[src/rtl/mux8_rr_arbiter.sv]
// Round-robin arbiter sharing one 8:1 bit-select mux between 8 requesters.
// Registered sel/grant/hold_cnt outputs with a bounded per-grant hold time.
module mux8_rr_arbiter #(
    parameter int unsigned MAX_HOLD = 4,
    parameter int unsigned CNT_W    = 3
) (
    input  logic             clk,
    input  logic             rst,
    input  logic             en,
    input  logic [7:0]       req,
    output logic [2:0]       sel,
    output logic [7:0]       grant,
    output logic             gnt_valid,
    output logic [CNT_W-1:0] hold_cnt
);

    typedef enum logic {
        IDLE  = 1'b0,
        GRANT = 1'b1
    } state_t;

    state_t           state, state_n;
    logic [2:0]       ptr, ptr_n;
    logic [2:0]       sel_n;
    logic [7:0]       grant_n;
    logic             gnt_valid_n;
    logic [CNT_W-1:0] hold_cnt_n;

    logic [2:0]       owner_next;
    logic [2:0]       pick_idle;
    logic [2:0]       pick_rel;
    logic             release_now;

    // First requester at or after start, wrapping mod 8
    function automatic logic [2:0] pick_from(input logic [2:0] start, input logic [7:0] r);
        logic [2:0] result;
        logic       found;
        result = start;
        found  = 1'b0;
        for (int i = 0; i < 8; i++) begin
            logic [2:0] idx;
            idx = start + i[2:0];
            if (!found && r[idx]) begin
                result = idx;
                found  = 1'b1;
            end
        end
        return result;
    endfunction

    assign owner_next  = sel + 3'd1;
    assign pick_idle   = pick_from(ptr, req);
    assign pick_rel    = pick_from(owner_next, req);
    assign release_now = !req[sel] ||
                         ((MAX_HOLD != 0) && (hold_cnt == CNT_W'(MAX_HOLD)));

    always_comb begin
        state_n     = state;
        ptr_n       = ptr;
        sel_n       = sel;
        grant_n     = grant;
        gnt_valid_n = gnt_valid;
        hold_cnt_n  = hold_cnt;

        case (state)
            IDLE: begin
                grant_n     = 8'h00;
                gnt_valid_n = 1'b0;
                hold_cnt_n  = '0;
                if (en && |req) begin
                    state_n     = GRANT;
                    sel_n       = pick_idle;
                    grant_n     = 8'h01 << pick_idle;
                    gnt_valid_n = 1'b1;
                    hold_cnt_n  = CNT_W'(1);
                end
            end
            GRANT: begin
                if (!en) begin
                    // Owner forfeits its turn when arbitration is disabled
                    state_n     = IDLE;
                    ptr_n       = owner_next;
                    grant_n     = 8'h00;
                    gnt_valid_n = 1'b0;
                    hold_cnt_n  = '0;
                end else if (release_now) begin
                    ptr_n = owner_next;
                    if (|req) begin
                        sel_n       = pick_rel;
                        grant_n     = 8'h01 << pick_rel;
                        gnt_valid_n = 1'b1;
                        hold_cnt_n  = CNT_W'(1);
                    end else begin
                        state_n     = IDLE;
                        grant_n     = 8'h00;
                        gnt_valid_n = 1'b0;
                        hold_cnt_n  = '0;
                    end
                end else if (hold_cnt != '1) begin
                    hold_cnt_n = hold_cnt + CNT_W'(1);
                end
            end
            default: begin
                state_n     = IDLE;
                grant_n     = 8'h00;
                gnt_valid_n = 1'b0;
                hold_cnt_n  = '0;
            end
        endcase
    end

    always_ff @(posedge clk) begin
        if (rst) begin
            state     <= IDLE;
            ptr       <= 3'd0;
            sel       <= 3'd0;
            grant     <= 8'h00;
            gnt_valid <= 1'b0;
            hold_cnt  <= '0;
        end else begin
            state     <= state_n;
            ptr       <= ptr_n;
            sel       <= sel_n;
            grant     <= grant_n;
            gnt_valid <= gnt_valid_n;
            hold_cnt  <= hold_cnt_n;
        end
    end

endmodule

[config.mk]
export PLATFORM = ihp-sg13g2
export DESIGN_NAME = mux8_rr_arbiter
export DESIGN_NICKNAME = d
export VERILOG_FILES = /design/src/rtl/mux8_rr_arbiter.sv
export SDC_FILE = /design/constraint.sdc
export NUM_CORES = 1
export LEC_CHECK = 0
export BUFFER_PORTS_ARGS = -buffer_cell sg13g2_buf_2
export CAP_MARGIN = 20
export CORE_MARGIN = 30
export CORE_UTILIZATION = 49
export DETAILED_ROUTE_END_ITERATION = 6
export PLACE_DENSITY = 0.67
export SLEW_MARGIN = 10
export SYNTH_ARGS = -nofsm -noshare
export SYNTH_HDL_FRONTEND = slang
export SYNTH_SLANG_ARGS = --single-unit
[constraint.sdc]
create_clock -name clk -period 2.88 [get_ports clk]
set_input_delay 0.576 -clock clk [delete_from_list [all_inputs] [get_ports clk]]
set_output_delay 0.576 -clock clk [all_outputs]
set_load 0.02 [all_outputs]
==> results summary, run 1 <==
Routability-driven placement finished with a final weighted congestion of a little under 0.5. The buffer cell driving the clock tree root is sg13g2_buf_4. The final-layout worst hold slack came out at about 0.3 ns. The clock period minus worst slack is around 2.3 ns. The count of final hold-check violations is 0. The distinct cell type count after synthesis is 35.

The number of well-tap cells placed is 0. The cell area after placement came out at 0.005284 mm^2. The max-slew headroom at the worst pin is 0.8670. The critical-path maximum fanout came out at 6. The layout-stage area growth over the synthesis result came out at 3.358%. The worst setup timing slack at the placement stage came out at around 0.35 ns.

For this run, the leading register cell type out of synthesis is sg13g2_dfrbpq_1. In this run the worst hold path is classified as reg -> reg. The first-pass detailed-route iteration total came out at 4. The worst setup path is of the in -> reg kind. The ratio of routed vias to standard cells is approximately 6.4. The die span in x came out at roughly 160 um. Once detail routing completed, the nets flagged for antenna violations numbered 0.

The core box area is roughly 0.010 mm^2. Setup slack closes at roughly 0.54 ns. The Metal4 routed wirelength is 350 um. From bottom edge to top edge, the die measures around 160 um. The count of hold-fix buffers inserted at cts came out at 0. The via count of the first global-routing pass is 2700. After clock tree synthesis, the setup repair step added 0 buffers. The CTS H-tree depth came out at 2. The maximum number of pins on one net before global-route repair is 9. The violation count after the first detailed-routing iteration came out at between 100 and 150.

Of the cells placed in the final design, the portion with a size suffix greater than 1 is 0.08571. In the layout the commonest cells are 45 x sg13g2_buf_1, 28 x sg13g2_inv_1, 27 x sg13g2_nor2_1. The number of input and output port buffers inserted came out at 25.

The most crowded layer after global routing is Metal2. The net count of the finished layout is 432. The post-detailed-route DRC marker count came out at 0. The number of max-fanout violations in the final report came to 0. The synthesized cell area came out at a little over 0.005 mm^2.

The Metal2 global-route usage came out at 0.1265. The aggregate routed wire length came out at about 10000 um. The mean instance size in the synthesized netlist is around 14 um^2. The number of max-capacitance violations reported came out at 0. Summing all multi-input logic gate instances after layout gives roughly 0.0035 mm^2. Setup repair after global routing left no endpoint under its margin. The power per unit of standard cell area came out at about 190 mW/mm^2. Counting every sink on the clock net gives 19. The number of instances in the synthesized netlist is roughly 370. Of the synthesized area, sequential elements account for 0.1794. The non-filler instance count after layout is 420. The worst-case IR drop observed on VDD is around 0.0018 V. The required time at the worst-slack endpoint came out at about 2.9 ns. The number of synthesized register bits is 19. The total routing resource utilization after global routing is 0.05112. The arrival time reported for the critical path endpoint is approximately 2.4 ns.

In this run the most critical hold path is launched from gnt_valid$_SDFFE_PP0P_. The slew of the pin with the lowest slew margin came out at around 0.33 ns. The leakage power came out at between 0.3 and 0.4 uW.

The run finished with clean final reports. The critical path startpoint category is an input pin. The total CTS buffers came out at 5. The number of diodes is 0. The global-route Metal4 utilization is 0.0005114. The area used by sequential logic in the layout is about 930 um^2. The number of top-level pins is 26. For this run the aggregate overflow at the end of global routing stands at 0. The first-pass GRT wire length came out at between 15000 and 20000 um. The number of placed instances, taps included, is slightly above 400.

Post-CTS repair changed the size of 0 cells. The starting utilization of the core area is 0.4971. Detailed routing inserted a total of between 2000 and 3000 vias. The worst clock skew on the final layout came out at about 0.0050 ns. The Metal2 routed wirelength after detailed routing is ~5100 um. The worst register-to-register path begins at sel[1]$_SDFFE_PP0P_. The max-slew violation count came out at 0. The latest clock arrival within the worst-skew pair is 0.19 ns. Static timing analysis puts the maximum clock frequency at 427.2 MHz. The number of warnings printed during yosys synthesis is 1. In this run the deepest clock path goes through 2 buffers. The total negative setup slack came out at 0 ns.

The die covers ~0.027 mm^2. Wire segments on Metal3 add up to between 4000 and 5000 um in the final route. The library cell used most frequently in the layout, excluding fill and tap cells, is sg13g2_buf_1. Setup violations remaining at the end of the flow were counted as 0. The number of antenna violations at the first check in global routing is 0. The most critical setup path has its startpoint at req[2].

STA classifies the critical path endpoint as a flop. The TritonCTS clock tree is built. The number of rows in the core area came out at 27. The finished cells cover 0.005362 mm^2. Counting the fill cells in the layout gives around 630. The post-CTS clock slew at the launch and capture registers of the worst setup and hold paths is roughly 0.04 ns. The Metal3 usage is 0.08230.

The final worst-path cycle share came out at 0.8128. The routed length per instance came out at about 24 um. The HPWL after detailed placement came out at approximately 8400 um.
[state kept, by name (all words and copies together) (netlist names)]
signal / count
sel: 3
gnt_valid: 1
state: 1
hold_cnt: 3
grant: 8
ptr: 3
[worst max-delay path, stage by stage]
cell and delay, ns:
sg13g2_buf_2 0.08, sg13g2_buf_1 0.14, sg13g2_buf_1 0.14, sg13g2_mux2_1 0.16
sg13g2_nor2b_1 0.12, sg13g2_mux4_1 0.19, sg13g2_and4_1 0.23, sg13g2_a221oi_1 0.16
sg13g2_nor3_1 0.21, sg13g2_and2_1 0.15, sg13g2_a21oi_1 0.07, sg13g2_a221oi_1 0.14
[cell families after synthesis]
family          share of synthesized area
simple gates                       0.2672
compound gates                     0.1549
buf+inv                            0.1417
mux                                0.2246
flops                              0.1794
xor+xnor                          0.03078
other cells                      0.001399
[per-stage QoR]
step,total power (uW),util
floorplan,851.2,-
finish,1033,0.5138
CTS,1036,0.5138
detailed placement,912.8,0.5063
global route,1097,0.5138
global placement,908.2,0.5063
[Yosys cell counts, drive strengths merged (5+ instances only)]
library cell	instances	share of area
mux4	18	0.13
a221oi	20	0.056
xnor2	9	0.025
nor2b	20	0.035
mux2	26	0.092
nand2b	12	0.021
nand2	21	0.030
nor2	27	0.038
dfrbpq	19	0.18
and2	16	0.028
nor3	6	0.012
nand4	6	0.013
a21oi	23	0.040
buf	40	0.11
o21ai	22	0.038
nand3	12	0.021
inv	27	0.028
nor4	5	0.010
a22oi	5	0.010
or2	6	0.010
[where the power goes]
part	switching, uW	internal [uW]
clock network	57.7	64.7
registers	14.4	385
logic	274	237
total	346	686
[layer usage]
| layer | up-vias | share of wire |
|---|---|---|
| Metal1 | 1424 | - |
| Metal2 | 1221 | 0.51 |
| Metal3 | 61 | 0.45 |
| Metal4 | 2 | 0.035 |
| Metal5 | - | 0.0011 |
[final cells by class]
class | instances | area share
inverters | 27 | 0.02741
tie cells | 19 | 0.02572
flip-flops and latches | 19 | 0.1736
repair buffers | 70 | 0.1032
multi-input cells | 279 | 0.6555
clock inverters | 1 | 0.001015
clock buffers | 5 | 0.01354
[final timing paths]
path,to,slack (ns),cells after the start
worst min register to register,gnt_valid$_SDFFE_PP0P_,0.30,2
worst max register to register,grant[3]$_SDFFE_PP0P_,0.55,10
worst min-delay path,gnt_valid$_SDFFE_PP0P_,0.30,2
worst max-delay path,grant[3]$_SDFFE_PP0P_,0.54,12
Power figures use the tool's default switching activity.
==> run 2, diff against run 1 <==
--- a/config.mk
+++ b/config.mk
@@ -10,7 +10,7 @@
 export CORE_MARGIN = 30
 export CORE_UTILIZATION = 49
 export DETAILED_ROUTE_END_ITERATION = 6
-export PLACE_DENSITY = 0.67
+export PLACE_DENSITY = 0.69
 export SLEW_MARGIN = 10
 export SYNTH_ARGS = -nofsm -noshare
 export SYNTH_HDL_FRONTEND = slang
==> constraint.sdc (replaced) <==
create_clock -name clk -period 2.1 [get_ports clk]
set_input_delay 0.42 -clock clk [delete_from_list [all_inputs] [get_ports clk]]
set_output_delay 0.42 -clock clk [all_outputs]
set_load 0.02 [all_outputs]
==> run 2 against run 1 <==
Clock power increased by 40%. Cell area increased by 13%. Hold slack got worse by 0.0044 ns. Combinational power increased by 62%. Via count increased by 9.8%. Power increased by 51%. First-iteration DRC count increased by 87%. Non-clock buffer count increased by 64. Critical path depth unchanged. Critical path type unchanged. Largest cell class unchanged.
==> results summary, run 2 (same netlist as run 1, synthesis figures left out) <==
The flow ran to the end, and the final reports show no timing, DRC or antenna violations. The path type of the worst min-delay path is reg -> reg. The final-layout worst hold slack is 0.2993 ns (-0.004432 ns). The critical path startpoint category is an input pin. The max-slew headroom at the worst pin is 0.9109 (+0.04386).

The starting utilization of the core area came out at 0.4971 (unchanged). The post-detailed-route DRC marker count is 0 (unchanged). The highest layer touched by signal routing is Metal4. The TritonCTS sink count is 19 (unchanged). The total negative setup slack is 0 ns (unchanged). The aggregate routed wire length was 11110 um (+11%). The total CTS buffers came out at 5 (unchanged). The latest clock arrival within the worst-skew pair is 0.19 ns (about the same). The CTS H-tree depth came out at 2 (unchanged). The number of max-capacitance violations reported is 0 (unchanged).

The arrival time reported for the critical path endpoint is 2.07 ns (-0.32 ns). The number of rows in the core area is 27 (unchanged). The number of top-level pins is 26 (unchanged). The count of final hold-check violations came out at 0 (unchanged).

The HPWL after detailed placement is 9244 um (+9.5%). The Metal4 routed wirelength is 356 um (+1.7%). The critical-path maximum fanout is 8 (+2).

The vertical die dimension is 162.9 um (unchanged). The via count is 2974 (+9.8%). The core box area is 0.01043 mm^2 (unchanged). The number of endpoints failing setup at the final stage is 0 (unchanged).

The highest achievable clock rate came out at 493.9 MHz. The post-route core utilization is 0.5799 (+0.06608). The area used by sequential logic in the layout is 939.9 um^2 (+0.97%).

The number of diodes came to 0 (unchanged). Compared with the post-synthesis result, the final layout area differs by 16.65%. The count of filler cells inserted in the layout is 592 (-5.9%).

The routed length per instance came out at 22.96 um (-3.6%). The worst clock skew on the final layout came to 0.004440 ns (-0.0005452 ns). The area used by multi-input combinational logic came out at 0.003524 mm^2 (+0.26%). The Metal2 routed wirelength after detailed routing came out at 6016 um (+17%).

The required time at the worst-slack endpoint came out at 2.14 ns (-0.78 ns). The max-slew violation count came to 0 (unchanged). The ratio of routed vias to standard cells is 6.145 (-4.7%). The kind of end point of the critical path is a flop. The number of well-tap cells placed is 0 (unchanged).

The remaining global-route overflow came to 0 (unchanged). TritonCTS built the clock tree. The maximum number of pins on one net before global-route repair came out at 9 (unchanged).

The number of antenna violations at the first check in global routing came out at 0 (unchanged). The placer's final routability congestion estimate came to 0.4901 (-0.73%). The die outline area came to 0.02653 mm^2 (unchanged). The total routing resource utilization after global routing came out at 0.05583 (+0.004715). The non-filler instance count after layout came out at 484 (+15%). The detailed-routed wire length on Metal3 came out at 4739 um (+5.4%).

The die span in x is 162.9 um (unchanged). The cell area after placement is 0.005831 mm^2 (+10%). The fraction of layout instances using a drive strength above 1 is 0.1405 (+0.05478).

The maximum VDD drop is 0.002040 V (+15%). The final antenna-violating net count came out at 0 (unchanged). The largest buffer count on any clock path came to 2 (unchanged). The number of nets at the end of the flow came out at 496 (+15%). The post-CTS clock slew at the launch and capture registers of the worst setup and hold paths came out at 0.04 ns (about the same).

The number of max-fanout violations in the final report was 0 (unchanged). The slew of the pin with the lowest slew margin came out at 0.2234 ns (-0.1100 ns). The number of flip-flops in the largest register came out at 8 (unchanged). In the layout the commonest cells are 84 x sg13g2_buf_1, 37 x sg13g2_buf_2, 28 x sg13g2_inv_1. The first-pass GRT wire length was 17730 um (+7.9%). The violation count after the first detailed-routing iteration came out at 198 (+87%). The largest register by flop count is grant. The library cell used most frequently in the layout, excluding fill and tap cells, is sg13g2_buf_1. The number of input and output port buffers inserted was 25 (unchanged). The first-pass detailed-route iteration total came out at 4 (unchanged). The via count of the first global-routing pass came out at 2928 (+8.4%). The number of placed instances with taps included came out at 466 (+13%). The clock period minus worst slack is approximately 2 ns.

The final instance area is 0.006051 mm^2 (+13%). The buffer cell driving the clock tree root is sg13g2_buf_4. The leakage power is 0.3046 uW (-9.0%). The final worst-path cycle share is 0.9641.

The power per unit of standard cell area is 257.0 mW/mm^2 (+33%). The type of the setup path with the least slack is in -> reg.
## run 2: changes by cell type in the layout (fill, tap and decap cells not counted), sizes merged
| cell | previous run | this run |
|---|---|---|
| buf | 75 | 139 |
## run 2: power breakdown
group | total, uW | internal (uW) | switching [uW]
sequential | 557 | 530 | 27.0
combinational | 826 | 413 | 413
clock | 172 | 88.9 | 82.4
total | 1550 | 1030 | 523
## run 2: per-stage QoR
step	total power, uW	worst slack, ns
floorplan	1167	0.09438
global placement	1320	-0.004134
detailed placement	1338	-0.04667
CTS	1511	0.01944
global route	1649	-0.03734
finish	1555	0.07539
## run 2: area by class of cell
cell class / count / share of cell area
Sequential cell: 19 / 0.1553
Clock inverter: 1 / 0.0008996
Inverter: 27 / 0.02429
Multi-Input combinational cell: 279 / 0.5823
Clock buffer: 5 / 0.01199
Tie cell: 19 / 0.02279
Timing Repair Buffer: 134 / 0.2024
## run 2: timing repair
item | 4_1_cts | 5_1_grt
endpoints found under the setup margin | 4 | 10
hold buffers | 0 | 0
pin swaps | 0 | 12
gates resized for setup | 1 | 11
setup buffers | 0 | 12
## run 2: critical path: stages
cell and delay, ns:
sg13g2_buf_2 0.09, sg13g2_buf_1 0.09, sg13g2_mux4_1 0.22, sg13g2_inv_1 0.05, sg13g2_mux2_1 0.16, sg13g2_and4_1 0.20, sg13g2_a21oi_1 0.06, sg13g2_a221oi_1 0.16
sg13g2_buf_2 0.13, sg13g2_xor2_1 0.17, sg13g2_nand4_1 0.15, sg13g2_a221oi_1 0.16
## run 2: layer usage
metal | GRT usage | vias to the layer above
Metal1 | - | 1557
Metal2 | 0.1435 | 1344
Metal3 | 0.08614 | 73
Metal4 | 0 | 0
Metal5 | 0 | -
## run 2: final timing paths
kind         cells past startpoint                endpoint                   start  slack [ns]
max reg2reg                     11   grant[3]$_SDFFE_PP0P_     sel[1]$_SDFFE_PP0P_        0.08
max                             12   grant[3]$_SDFFE_PP0P_                  req[0]        0.08
min                              2  gnt_valid$_SDFFE_PP0P_  gnt_valid$_SDFFE_PP0P_        0.30
min reg2reg                      2  gnt_valid$_SDFFE_PP0P_  gnt_valid$_SDFFE_PP0P_        0.30
